===== src/rtl/mux4_arb_pkg.sv =====
// mux4_arb_pkg: shared types and the round-robin pick function for mux4_rr_arbiter.
// Contents: NUM_REQ and IDX_W, the state_t enum {IDLE, GRANT}, the pick_t result struct,
// and rr_pick(req, ptr), which returns the first asserted request searching upward
// from ptr+1 (mod NUM_REQ).
package mux4_arb_pkg;

    localparam int unsigned NUM_REQ = 4;
    localparam int unsigned IDX_W   = 2;

    typedef enum logic {
        IDLE  = 1'b0,
        GRANT = 1'b1
    } state_t;

    typedef struct packed {
        logic             found;
        logic [IDX_W-1:0] idx;
    } pick_t;

    // The candidate index wraps modulo NUM_REQ, so the last candidate checked is ptr itself.
    function automatic pick_t rr_pick(input logic [NUM_REQ-1:0] req,
                                      input logic [IDX_W-1:0]   ptr);
        pick_t            p;
        logic [IDX_W-1:0] cand;
        p = '0;
        for (int unsigned i = 1; i <= NUM_REQ; i++) begin
            cand = ptr + IDX_W'(i);
            if (!p.found && req[cand]) begin
                p.found = 1'b1;
                p.idx   = cand;
            end
        end
        return p;
    endfunction

endpackage


===== src/rtl/mux4_rr_arbiter_if.sv =====
// mux4_rr_arbiter_if: requester-side bus of the shared 4:1 mux lane.
// Signals:
//   REQ[3:0]      request, one bit per requester (level-sensitive)
//   A0..A3[W-1:0] requester data
//   LOCK[3:0]     quantum override per requester; present only with MUX4_ARB_LOCK_EN
//   GNT[3:0]      registered one-hot grant
//   SL0, SL1      registered lane select
//   Z[W-1:0]      registered true-polarity data from the granted requester
//   ZV            Z valid
// Modports: slave is the arbiter side; master is the requester side.
interface mux4_rr_arbiter_if
    import mux4_arb_pkg::*;
#(
    parameter int unsigned W = 8
);
    logic [NUM_REQ-1:0] REQ;
    logic [W-1:0]       A0;
    logic [W-1:0]       A1;
    logic [W-1:0]       A2;
    logic [W-1:0]       A3;
`ifdef MUX4_ARB_LOCK_EN
    logic [NUM_REQ-1:0] LOCK;
`endif
    logic [NUM_REQ-1:0] GNT;
    logic               SL0;
    logic               SL1;
    logic [W-1:0]       Z;
    logic               ZV;

`ifdef MUX4_ARB_LOCK_EN
    modport slave  (input  REQ, A0, A1, A2, A3, LOCK, output GNT, SL0, SL1, Z, ZV);
    modport master (output REQ, A0, A1, A2, A3, LOCK, input  GNT, SL0, SL1, Z, ZV);
`else
    modport slave  (input  REQ, A0, A1, A2, A3, output GNT, SL0, SL1, Z, ZV);
    modport master (output REQ, A0, A1, A2, A3, input  GNT, SL0, SL1, Z, ZV);
`endif

endinterface


===== src/rtl/HDMUXB4D2.sv =====
// HDMUXB4D2: behavioral model of the inverting 4:1 mux library cell.
// Ports: A0..A3 data in; SL0, SL1 select in ({SL1,SL0} is the index); Z = ~A[{SL1,SL0}] out.
module HDMUXB4D2 (
    input  logic A0,
    input  logic A1,
    input  logic A2,
    input  logic A3,
    input  logic SL0,
    input  logic SL1,
    output logic Z
);
    always_comb begin
        Z = 1'b1;
        case ({SL1, SL0})
            2'd0: Z = ~A0;
            2'd1: Z = ~A1;
            2'd2: Z = ~A2;
            2'd3: Z = ~A3;
            default: Z = 1'b1;
        endcase
    end
endmodule


===== src/rtl/mux4_inv_lane.sv =====
// mux4_inv_lane: W-bit inverting 4:1 mux lane built from HDMUXB4D2 cells that share one select pair.
// Ports: a0..a3[W-1:0] data in; sl0, sl1 select in; zn_c[W-1:0] = ~a[{sl1,sl0}] (combinational).
module mux4_inv_lane #(
    parameter int unsigned W = 8
) (
    input  logic [W-1:0] a0,
    input  logic [W-1:0] a1,
    input  logic [W-1:0] a2,
    input  logic [W-1:0] a3,
    input  logic         sl0,
    input  logic         sl1,
    output logic [W-1:0] zn_c
);
    for (genvar i = 0; i < int'(W); i++) begin : g_bit
        HDMUXB4D2 u_cell (
            .A0  (a0[i]),
            .A1  (a1[i]),
            .A2  (a2[i]),
            .A3  (a3[i]),
            .SL0 (sl0),
            .SL1 (sl1),
            .Z   (zn_c[i])
        );
    end
endmodule


===== src/rtl/mux4_rr_arbiter.sv =====
// mux4_rr_arbiter: round-robin arbiter that shares one inverting 4:1 mux lane among four
// requesters. A per-grant quantum stops any requester holding the lane indefinitely while
// others wait. The lane output is re-inverted and registered as Z with the valid strobe ZV.
// Ports: CK clock; RN asynchronous active-low reset; bus (mux4_rr_arbiter_if.slave) carries
//        REQ, A0..A3, [LOCK], GNT, SL0, SL1, Z, ZV.
// Parameters: W data width; QUANTUM is the most consecutive grant cycles allowed while
//             another request is pending (must be >= 1).
// Option: MUX4_ARB_LOCK_EN adds LOCK. While LOCK[g] is high for the current grantee g, the
//         quantum cannot expire.
module mux4_rr_arbiter
    import mux4_arb_pkg::*;
#(
    parameter int unsigned W       = 8,
    parameter int unsigned QUANTUM = 4
) (
    input  logic              CK,
    input  logic              RN,
    mux4_rr_arbiter_if.slave  bus
);
    localparam int unsigned CNT_W = $clog2(QUANTUM + 1);
    localparam logic [CNT_W-1:0] CNT_LAST = CNT_W'(QUANTUM - 1);

    state_t             state_q;
    logic [IDX_W-1:0]   ptr_q;
    logic [IDX_W-1:0]   sel_q;
    logic [CNT_W-1:0]   cnt_q;
    logic [NUM_REQ-1:0] gnt_q;
    logic [W-1:0]       z_q;
    logic               zv_q;

    logic [W-1:0]       lane_zn_c;
    logic [NUM_REQ-1:0] others_c;
    logic               cnt_at_last_c;
    logic               hold_c;
    logic               expire_c;
    logic               release_c;
    pick_t              idle_pick_c;
    pick_t              next_pick_c;

    // Shared inverting lane, steered only by the registered select.
    mux4_inv_lane #(.W(W)) u_lane (
        .a0   (bus.A0),
        .a1   (bus.A1),
        .a2   (bus.A2),
        .a3   (bus.A3),
        .sl0  (sel_q[0]),
        .sl1  (sel_q[1]),
        .zn_c (lane_zn_c)
    );

    // Release decision. While in GRANT, sel_q always holds the grantee index.
    always_comb begin
        others_c      = bus.REQ & ~(NUM_REQ'(1) << sel_q);
        cnt_at_last_c = (cnt_q == CNT_LAST);
`ifdef MUX4_ARB_LOCK_EN
        hold_c        = bus.LOCK[sel_q];
`else
        hold_c        = 1'b0;
`endif
        expire_c      = cnt_at_last_c && (|others_c) && !hold_c;
        release_c     = !bus.REQ[sel_q] || expire_c;
        idle_pick_c   = rr_pick(bus.REQ, ptr_q);
        // On either kind of release, the grantee is excluded from the next pick.
        next_pick_c   = rr_pick(others_c, sel_q);
    end

    // Grant FSM and output data register.
    always_ff @(posedge CK or negedge RN) begin
        if (!RN) begin
            state_q <= IDLE;
            ptr_q   <= IDX_W'(NUM_REQ - 1);
            sel_q   <= '0;
            cnt_q   <= '0;
            gnt_q   <= '0;
            z_q     <= '0;
            zv_q    <= 1'b0;
        end else begin
            zv_q <= (state_q == GRANT);
            if (state_q == GRANT) begin
                z_q <= ~lane_zn_c;
            end
            case (state_q)
                IDLE: begin
                    if (idle_pick_c.found) begin
                        state_q <= GRANT;
                        sel_q   <= idle_pick_c.idx;
                        gnt_q   <= NUM_REQ'(1) << idle_pick_c.idx;
                        cnt_q   <= '0;
                    end else begin
                        gnt_q   <= '0;
                    end
                end
                GRANT: begin
                    if (release_c) begin
                        ptr_q <= sel_q;
                        if (next_pick_c.found) begin
                            sel_q <= next_pick_c.idx;
                            gnt_q <= NUM_REQ'(1) << next_pick_c.idx;
                            cnt_q <= '0;
                        end else begin
                            state_q <= IDLE;
                            gnt_q   <= '0;
                        end
                    end else if (!cnt_at_last_c) begin
                        cnt_q <= cnt_q + CNT_W'(1);
                    end
                end
                default: state_q <= IDLE;
            endcase
        end
    end

    assign bus.GNT = gnt_q;
    assign bus.SL0 = sel_q[0];
    assign bus.SL1 = sel_q[1];
    assign bus.Z   = z_q;
    assign bus.ZV  = zv_q;

endmodule


===== src/flat_wrapper.sv =====
// flat-port wrapper written by rule: the top's interface ports become plain ports
module mux4_rr_arbiter_flat import mux4_arb_pkg::*;
#(
    parameter int unsigned W       = 8,
    parameter int unsigned QUANTUM = 4
)
  (CK, RN, bus_REQ, bus_A0, bus_A1, bus_A2, bus_A3, bus_GNT, bus_SL0, bus_SL1, bus_Z, bus_ZV);
  mux4_rr_arbiter_if #(.W(W)) bus_i ();
  input  logic CK;
  input  logic RN;
  input wire logic [$bits(bus_i.REQ)-1:0] bus_REQ;
  input wire logic [$bits(bus_i.A0)-1:0] bus_A0;
  input wire logic [$bits(bus_i.A1)-1:0] bus_A1;
  input wire logic [$bits(bus_i.A2)-1:0] bus_A2;
  input wire logic [$bits(bus_i.A3)-1:0] bus_A3;
  output wire logic [$bits(bus_i.GNT)-1:0] bus_GNT;
  output wire logic [$bits(bus_i.SL0)-1:0] bus_SL0;
  output wire logic [$bits(bus_i.SL1)-1:0] bus_SL1;
  output wire logic [$bits(bus_i.Z)-1:0] bus_Z;
  output wire logic [$bits(bus_i.ZV)-1:0] bus_ZV;
  assign bus_i.REQ = bus_REQ;
  assign bus_i.A0 = bus_A0;
  assign bus_i.A1 = bus_A1;
  assign bus_i.A2 = bus_A2;
  assign bus_i.A3 = bus_A3;
  assign bus_GNT = bus_i.GNT;
  assign bus_SL0 = bus_i.SL0;
  assign bus_SL1 = bus_i.SL1;
  assign bus_Z = bus_i.Z;
  assign bus_ZV = bus_i.ZV;
  mux4_rr_arbiter #(.W(W), .QUANTUM(QUANTUM)) u_core (.CK(CK), .RN(RN), .bus(bus_i));
endmodule

===== config.mk =====
export PLATFORM = ihp-sg13g2
export DESIGN_NAME = mux4_rr_arbiter_flat
export DESIGN_NICKNAME = d
export VERILOG_FILES = /design/src/rtl/mux4_arb_pkg.sv /design/src/rtl/mux4_rr_arbiter_if.sv /design/src/rtl/HDMUXB4D2.sv /design/src/rtl/mux4_inv_lane.sv /design/src/rtl/mux4_rr_arbiter.sv /design/src/flat_wrapper.sv
export SDC_FILE = /design/constraint.sdc
export NUM_CORES = 1
export LEC_CHECK = 0
export ABC_AREA = 1
export BUFFER_PORTS_ARGS = -buffer_cell sg13g2_buf_2
export CORE_MARGIN = 18
export CORE_UTILIZATION = 54
export CTS_CLUSTER_SIZE = 8
export DETAILED_ROUTE_END_ITERATION = 12
export PLACE_DENSITY = 0.78
export SYNTH_ARGS = -nofsm -noshare
export SYNTH_HDL_FRONTEND = slang
export SYNTH_SLANG_ARGS = --single-unit

===== constraint.sdc =====
create_clock -name CK -period 1.29 [get_ports CK]
set_input_delay 0.129 -clock CK [delete_from_list [all_inputs] [get_ports CK]]
set_output_delay 0.129 -clock CK [all_outputs]
set_load 0.01 [all_outputs]

==> metrics.cfg, run 1 <==
[outcome]
status = complete, no violations

[setup_path]
timing.reg2reg.worst_path_depth = 11
worstPathRequired_ps = 1350
worst_setup_path_end_kind = register
timing_worst_setup_path_type = register to register
timing.critical_path.from_type = register
critPathMaxFanout = 8
worstPathArrival_ps = 1290

[clock_network]
cts_made_buffers = 5
cts_hold_buf = 0
clkSinkCount = 21
cts.path.max_buffers = 2
clk-insertion-delay-late_ps = 190
tritoncts = done
register_clock_pin_slew_on_the_reported_worst_setup_and_hold_paths_ps = 50
ctsHtreeMaxLevel = 2
cts.root.buffer_cell = buf_4

[routing]
drt.antenna.violating_nets = 0
final_routed_wire_length_divided_by_cell_count_um = 20.2
dr_total_vias = 1725
drt_first_pass_iters = 4
drt_iter0_drc = 118
routed_via_density = 5.39
final_routed_wirelength_mm = 6.47
remaining_drc_errors = 0

[yosys]
netlist_instances = 252
synthSimpleGateAreaFrac_pct = 44.5
synth_xor_area_share_pct = 1.89
synthesis.yosys.warnings = 1
synth-compound-area-share_pct = 9.68
synth_cell_type_count = 28
syn_area_um2 = 3070
yosysTopAreaCellShare_pct = 33.5
synth_comb_area_leader = simple AND/OR/NAND/NOR gates
synth_largest_area_cell = dfrbpq_1
post_synthesis_mux_area_share_pct = 0.591
postSynthNetCount = 290
yosys-top-cells-area = dfrbpq_1 (33%), nand2_1 (17%), nand2_2 (8.5%)
synth-seq-area-share_pct = 33.5
syn_avg_cell_area_um2 = 12.2
yosys_register_bits = 21

[final_layout]
area.growth.synth_to_final_pct = 19.3
fin_nets = 357
fin_cells = 320
post-route-cell-area_um2 = 3660
antenna_cells_inserted = 0
layout-drive-gt1-share_pct = 30.9
fillerInstances = 301

[floorplan]
die_width_um = 111
ios = 53
floorplan.tapcells = 0
placement_rows = 19
initial_core_util_pct = 57.1
die_h_um = 111
area_of_the_placeable_core_um2 = 5380
die_area_um2 = 12400

[placement]
dp_hpwl_mm = 5.28
dpl.cell_count = 311
post-place-ws_ps = 80.0
placement.io_buffers = 52
globalplace.congestion = 0.503
placed_cell_area_um2 = 3530

[global_routing]
gr-total-overflow = 0
first_global_vias = 1766
maximum_number_of_pins_on_one_net_before_global_route_repair = 9
global_route.usage.total_pct = 7.24
number_of_antenna_violations_at_the_first_check_in_global_routing = 0
grt_pass1_wl_mm = 10.3

[timing]
min_period_over_period_pct = 94.9
slew-limit-headroom_pct = 90.2
fin_worst_hold_slack_ps = 158
timing.final.hold_violations = 0
worst_pin_slew_ps = 246
fmaxAchievable_ghz = 0.817
fanout_violations = 0
final_period_minus_worst_setup_slack_ps = 1220
report.final.setup_viol = 0
timing.final.max_slew_violations = 0
setup_ws_ps = 66.0
clock-skew-final_ps = 8.58

[min_path]
worstHoldPathType = input port to asynchronous set/reset pin

[power_and_ir_drop]
irDropWorstVdd_mv = 7.98
leakage_nw = 124
powerDensity_nw_per_um2 = 1090
total_power_w = 0.00398

[job]
cap_violations = 0

-- synthesized netlist by cell type, drive strengths merged --
library cell and instances:
nor3 4, a21oi 8, xor2 2, nand3 12, nor2b 6, a21o 4
inv 25, nor4 2, nand4 1, nand2 95, dfrbpq 21, buf 7
mux2 1, o21ai 15, nand2b 11, a22oi 3, nor2 33, xnor2 2
-- final cells by class --
type / instances / area, um2 / area share, %
Inverter: 25 / 172 / 4.71
Timing Repair Buffer: 67 / 624 / 17.0
Clock inverter: 3 / 16.3 / 0.446
Multi-Input combinational cell: 199 / 1740 / 47.6
Clock buffer: 5 / 72.6 / 1.98
Sequential cell: 21 / 1030 / 28.2
-- power breakdown --
| part | internal, W | switching (W) |
|---|---|---|
| logic | 0.000933 | 0.00128 |
| clock network | 0.000150 | 0.000151 |
| registers | 0.00132 | 0.000143 |
| total | 0.00241 | 0.00158 |
-- cells by family (layout without fill, tap and decap cells) --
| logic type | count (synthesis) | after routing |
|---|---|---|
| AO/OA/AOI/OAI | 30 | 30 |
| XOR/XNOR | 4 | 4 |
| buffers and inverters | 32 | 100 |
| flip-flops | 21 | 21 |
| multiplexers | 1 | 1 |
| AND/OR/NAND/NOR | 164 | 164 |
-- layer usage --
| metal | GRT usage (%) | vias up | routed length (um) |
|---|---|---|---|
| Metal1 | - | 940 | - |
| Metal2 | 19.3 | 760 | 3790 |
| Metal3 | 10.8 | 25 | 2560 |
| Metal4 | 0 | 0 | 123 |
| Metal5 | 0 | - | 0 |
-- repair_timing --
item                       in CTS  in global routing
setup endpoints to repair       0                 12
resized for setup               0                  8
setup buffers                   0                  2
-- critical path, cell delays in order (launching register included) --
cell and delay [ps]:
dfrbpq_2 200, buf_8 100, buf_8 80, xnor2_1 110, nor2_1 70, nor2_1 70
nand2_1 70, nand2_1 60, nand3_1 110, nor2b_1 90, nor2b_1 60, a21oi_1 70
-- metrics by stage --
| stage | util, % | setup TNS [ps] |
|---|---|---|
| finish | 68.1 | 0 |
| detailed placement | 65.7 | 0 |
| global placement | 65.7 | 0 |
| floorplan | - | 0 |
| global route | 68.1 | -53.0 |
| CTS | 67.3 | 0 |
-- flip-flops by register name, summed over array words and instances, names as in the netlist --
| name | cells |
|---|---|
| u_core.sel_q | 2 |
| u_core.bus.ZV | 1 |
| u_core.cnt_q | 3 |
| u_core.ptr_q | 2 |
| u_core.state_q | 1 |
| u_core.bus.Z | 8 |
| u_core.bus.GNT | 4 |
-- worst paths after layout --
kind	start	to	slack, ps
setup reg to reg	u_core.sel_q[0]	u_core.bus.GNT[1]	70
hold reg to reg	u_core.cnt_q[2]	u_core.cnt_q[2]	270
setup / recovery	u_core.sel_q[0]	u_core.bus.GNT[1]	70
hold / removal	RN	u_core.bus.Z[0]	160
min in group CK	bus_A1[0]	u_core.bus.Z[0]	160
max in group asynchronous	RN	u_core.bus.Z[3]	850
-- cells in the final DEF (no fill, tap or decap) --
cell / count
mux2_1: 1
nand2_1: 71
nor3_1: 4
buf_8: 2
buf_4: 6
buf_1: 10
nand2_2: 24
dfrbpq_1: 18
a21oi_1: 7
inv_2: 1
inv_1: 25
nor2b_1: 6
nand2b_1: 11
nand3_1: 12
nor4_1: 2
xor2_1: 2
buf_2: 54
nor2_1: 27
xnor2_1: 2
a21o_1: 4
o21ai_1: 15
a21oi_2: 1
inv_16: 1
nor2_2: 6
dfrbpq_2: 3
nand4_1: 1
a22oi_1: 3
inv_4: 1
(Power assumes the default switching activity.)
==> run 2, diff against run 1 <==
Settings changed: RECOVER_POWER set to 25.
==> run 2 against run 1 <==
Compared with the run above: via count hardly changed; clock skew hardly changed; routed wire length hardly changed; sequential share of layout area hardly changed; first-iteration DRC count is 0.85% higher; final cell count stayed put; worst setup slack worse by 1.4 ps; clock power hardly changed; sequential power hardly changed; combinational power hardly changed; critical endpoint unchanged; largest cell class unchanged.
==> metrics.cfg, run 2 (same netlist as run 1, synthesis figures left out) <==
[outcome]
status = complete, no violations

[setup_path]
ordered_list_of_cells_on_the_worst_path = buf_8, buf_8, xnor2_1, nor2_1, nor2_1, nand2_1, nand2_1, nand3_1, nor2b_1, nor2b_1, a21oi_1
critical-path-slowest-cell = dfrbpq_2
cp_num_buf_inv = 2
worst_setup_path_endpoint = u_core.bus.GNT[1]
critical-path-max-stage-delay_ps = 200
r2r_start = u_core.sel_q[0]
timing_worst_setup_path_type = register to register
critical_path.reg2reg.endpoint = u_core.bus.GNT[1]
critPathMaxFanout = 8
timing.reg2reg.worst_path_depth = 11
startpoint = u_core.sel_q[0]
worstPathRequired_ps = 1350
worst_setup_path_end_kind = register
reg2reg_slack_ps = 60
critPathTopFamily = simple AND/OR/NAND/NOR gates
timing.critical_path.from_type = register
crit_cells = 11
worstPathArrival_ps = 1290

[power_and_ir_drop]
combinationalPowerShare_pct = 55.6
leakage_nw = 124
power_frac_seq_pct = 36.8
irDropWorstVdd_mv = 7.98
power.share.switching_pct = 39.6
powerDensity_nw_per_um2 = 1090
netSwitchingPower_w = 0.00158
power_report.internal_total_w = 0.00241
clockPowerShare_pct = 7.6

[routing]
remaining_drc_errors = 0
routed_via_density = 5.39
drt.antenna.violating_nets = 0
drt_first_pass_iters = 4
final_routed_wirelength_mm = 6.47
drt_iter0_drc = 119
final_routed_wire_length_divided_by_cell_count_um = 20.2
dr_total_vias = 1726

[final_layout]
largest_register_ff_count = 8
fin_nets = 357
layout_common_cells = nand2_1 (71), buf_2 (53), nor2_1 (27), inv_1 (25), nand2_2 (24)
post_layout_util_pct = 68.1
fillerInstances = 302
layout.cells.most_common = nand2_1
layout-drive-gt1-share_pct = 30.6
area.growth.synth_to_final_pct = 19.2
antenna_cells_inserted = 0

[global_routing]
maximum_number_of_pins_on_one_net_before_global_route_repair = 9
global_route.usage.total_pct = 7.24
grt_pass1_wl_mm = 10.3
first_global_vias = 1766
number_of_antenna_violations_at_the_first_check_in_global_routing = 0
gr-total-overflow = 0

[clock_network]
ctsHtreeMaxLevel = 2
cts_made_buffers = 5
register_clock_pin_slew_on_the_reported_worst_setup_and_hold_paths_ps = 50
cts.path.max_buffers = 2
clk-insertion-delay-late_ps = 190
clkSinkCount = 21
cts.root.buffer_cell = buf_4
tritoncts = done

[timing]
report.final.setup_viol = 0
fanout_violations = 0
worst_pin_slew_ps = 245
clock-skew-final_ps = 8.58
fmaxAchievable_ghz = 0.816
slew-limit-headroom_pct = 90.2
timing.final.max_slew_violations = 0
setup_ws_ps = 64.6
fin_worst_hold_slack_ps = 158
timing.final.hold_violations = 0
min_period_over_period_pct = 95.0
final_period_minus_worst_setup_slack_ps = 1230

[floorplan]
ios = 53
die_h_um = 111
floorplan.tapcells = 0
die_area_um2 = 12400
placement_rows = 19
area_of_the_placeable_core_um2 = 5380
initial_core_util_pct = 57.1
die_width_um = 111

[placement]
dp_hpwl_mm = 5.28
post-place-ws_ps = 80.0
placement.io_buffers = 52
globalplace.congestion = 0.503

[job]
cap_violations = 0

[min_path]
worstHoldPathType = input port to register

run 2: area by class of cell:
| cell class | count | area (um2) | area share [%] |
|---|---|---|---|
| inverters | 25 | 172 | 4.71 |
| clock inverters | 3 | 16.3 | 0.446 |
| multi-input cells | 199 | 1740 | 47.6 |
| flip-flops and latches | 21 | 1030 | 28.2 |
| repair buffers | 67 | 622 | 17.0 |
| clock buffers | 5 | 72.6 | 1.98 |
run 2: worst register-to-register path, delay by kind of cell (launching register included):
kind / cells / stage delay (ps)
compound gates: 1 / 70
buf+inv: 2 / 180
simple gates: 7 / 530
xor+xnor: 1 / 110
flops: 1 / 200
run 2: power groups by stage:
| stage | combinational, W | clock, W | sequential [W] |
|---|---|---|---|
| global route | 0.00250 | 0.000335 | 0.00149 |
| floorplan | 0.00163 | 0 | 0.00147 |
| detailed placement | 0.00211 | 0 | 0.00146 |
| finish | 0.00222 | 0.000301 | 0.00147 |
| global placement | 0.00209 | 0 | 0.00146 |
| CTS | 0.00213 | 0.000307 | 0.00146 |
run 2: metal layers:
layer / up-vias / wire length (um) / share of wire [%] / global-route usage [%]
Metal2: 761 / 3790 / 59 / 19.3
Metal4: 0 / 123 / 1.9 / 0
Metal5: - / 0 / 0 / 0
Metal1: 940 / - / - / -
Metal3: 25 / 2560 / 39 / 10.8
run 2: worst min-delay path by stage:
stage	from	endpoint	slack (ps)	depth (start not counted)
final	bus_A1[0]	u_core.bus.Z[0]	160	3
after global placement	u_core.cnt_q[2]	u_core.cnt_q[2]	260	2
after floorplan	u_core.state_q	u_core.bus.ZV	200	0
after global routing	bus_A1[0]	u_core.bus.Z[0]	170	3
after detailed placement	u_core.cnt_q[2]	u_core.cnt_q[2]	260	2
after CTS	RN	u_core.bus.Z[0]	160	1
run 2: timing repair:
item                       4_1_cts  5_1_grt
gates resized for setup          0        8
setup buffers                    0        2
hold buffers                     0        0
setup endpoints to repair        0       12
run 2: through the flow:
stage,setup TNS [ps],instances,cell area [um2],power (W)
3_3_place_gp,0,311,3530,0.00355
2_1_floorplan,0,252,3070,0.00310
3_5_place_dp,0,311,3530,0.00357
5_1_grt,-53.0,320,3660,0.00433
6_report,0,320,3660,0.00398
4_1_cts,0,319,3620,0.00390
==> run 3, diff against run 2 <==
Settings changed: BUFFER_PORTS_ARGS -buffer_cell sg13g2_buf_2 to unset, CAP_MARGIN set to 25, CORE_UTILIZATION 54 to 58, DONT_BUFFER_PORTS set to 1, PLACE_DENSITY 0.78 to 0.71.
==> run 3 against run 2 <==
Compared with the run above: design area fell by 12%; maximum frequency up 1.3%; core utilization is 6.2 points lower; highest routed layer unchanged.
==> metrics.cfg, run 3 (same netlist as run 1, synthesis figures left out) <==
[timing]
slew-limit-headroom_pct = 90.3
rsz_0062_raised_after_global_routing = yes
timing.final.hold_violations = 0
min_period_over_period_pct = 93.8
fmaxAchievable_ghz = 0.827
setup_total_negative_slack_ps = 0
fanout_violations = 0
report.final.setup_viol = 0
clock-skew-final_ps = 5.07
worst_pin_slew_ps = 243
timing.final.max_slew_violations = 0
final_period_minus_worst_setup_slack_ps = 1210

[setup_path]
worst_setup_path_end_kind = register
reg2reg_slack_ps = 80
startpoint = u_core.sel_q[0]
r2r_start = u_core.sel_q[0]
timing.critical_path.from_type = register
worst_setup_path_endpoint = u_core.cnt_q[0]
critical_path.reg2reg.endpoint = u_core.cnt_q[0]
worstPathArrival_ps = 1280
timing_worst_setup_path_type = register to register
timing.reg2reg.worst_path_depth = 13
critPathMaxFanout = 8
worstPathRequired_ps = 1360

[floorplan]
ios = 53
die_width_um = 109
placement_rows = 19
die_h_um = 109
initial_core_util_pct = 59.0
die_area_um2 = 11800
area_of_the_placeable_core_um2 = 5210
floorplan.tapcells = 0

[placement]
placement.io_buffers = 0
globalplace.congestion = 0.589
dpl.cell_count = 257
dp_hpwl_mm = 4.81

[final_layout]
antenna_cells_inserted = 0
fin_cells = 271
fin_nets = 308
layout-drive-gt1-share_pct = 18.5
layout.cells.most_common = nand2_1
fillerInstances = 302
layout_common_cells = nand2_1 (69), nor2_1 (27), nand2_2 (26), inv_1 (25), dfrbpq_1 (19)
area.growth.synth_to_final_pct = 4.84
largest_register_ff_count = 8

[job]
cap_violations = 0

[clock_network]
tritoncts = done
cts_made_buffers = 5
clkSinkCount = 21
cts.root.buffer_cell = buf_4
register_clock_pin_slew_on_the_reported_worst_setup_and_hold_paths_ps = 50
clk-insertion-delay-late_ps = 190
cts.path.max_buffers = 2
ctsHtreeMaxLevel = 2

[routing]
final_routed_wirelength_mm = 5.99
remaining_drc_errors = 0
routed_via_density = 5.88
dr_total_vias = 1594
drt_iter0_drc = 58
final_routed_wire_length_divided_by_cell_count_um = 22.1
drt.antenna.violating_nets = 0
drt_first_pass_iters = 4

[global_routing]
grt_pass1_wl_mm = 9.67
global_route.usage.total_pct = 7.18
gr-total-overflow = 0
maximum_number_of_pins_on_one_net_before_global_route_repair = 22
number_of_antenna_violations_at_the_first_check_in_global_routing = 0
first_global_vias = 1570

[outcome]
status = complete, no violations

[min_path]
worstHoldPathType = input port to asynchronous set/reset pin

-- run 3: layout make-up --
| cell class | count | area (um2) | area share [%] |
|---|---|---|---|
| Sequential cell | 21 | 1030 | 32.1 |
| Inverter | 25 | 172 | 5.35 |
| Timing Repair Buffer | 18 | 171 | 5.30 |
| Clock inverter | 3 | 16.3 | 0.507 |
| Clock buffer | 5 | 72.6 | 2.25 |
| Multi-Input combinational cell | 199 | 1760 | 54.5 |
-- run 3: worst min path at each step --
| stage | start | end | slack, ps | cells after the start |
|---|---|---|---|---|
| 6_report | RN | u_core.bus.Z[5] | 30 | 0 |
| 5_1_grt | RN | u_core.bus.Z[3] | 20 | 0 |
| 4_1_cts | RN | u_core.bus.Z[3] | 40 | 0 |
| 3_3_place_gp | RN | u_core.bus.Z[3] | 230 | 0 |
| 2_1_floorplan | u_core.state_q | u_core.bus.ZV | 200 | 0 |
| 3_5_place_dp | RN | u_core.bus.Z[3] | 230 | 0 |
-- run 3: what timing repair did --
action,in CTS,in global routing
setup endpoints to repair,0,8
endpoints found under the hold margin,0,0
hold buffers,0,0
setup buffers,0,6
resized for setup,0,8
-- run 3: worst max-delay path, cell delays in order, from the launching register on --
cell	delay (ps)
dfrbpq_2	210
buf_8	100
inv_16	30
nand2_2	30
nand2_2	50
nand2_1	60
nand3_1	140
nand2_2	60
nand2_2	80
nor2_2	110
nand2_2	60
nand2_2	40
nand2_1	70
nand2_1	40
-- run 3: metal layers --
layer	wire (um)	GRT usage, %	vias to the layer above	share of wire (%)
Metal2	3080	18.2	714	51
Metal1	-	-	843	-
Metal5	0	0	-	0
Metal4	150	0.0808	0	2.5
Metal3	2760	11.3	37	46
-- run 3: metrics by stage --
stage / hold WS [ps] / instance area (um2) / utilization, % / setup WS [ps]
2_1_floorplan: 201 / 3070 / - / 195
3_3_place_gp: 233 / 3060 / 58.9 / 43.2
3_5_place_dp: 234 / 3060 / 58.9 / 69.2
4_1_cts: 35.5 / 3150 / 60.6 / 28.5
5_1_grt: 21.0 / 3220 / 61.9 / -20.4
6_report: 32.1 / 3220 / 61.9 / 80.6
Power of run 3 is left out: the tool's default activity adds up to more than one toggle a clock period on the data nets, which glitch-free logic cannot reach.
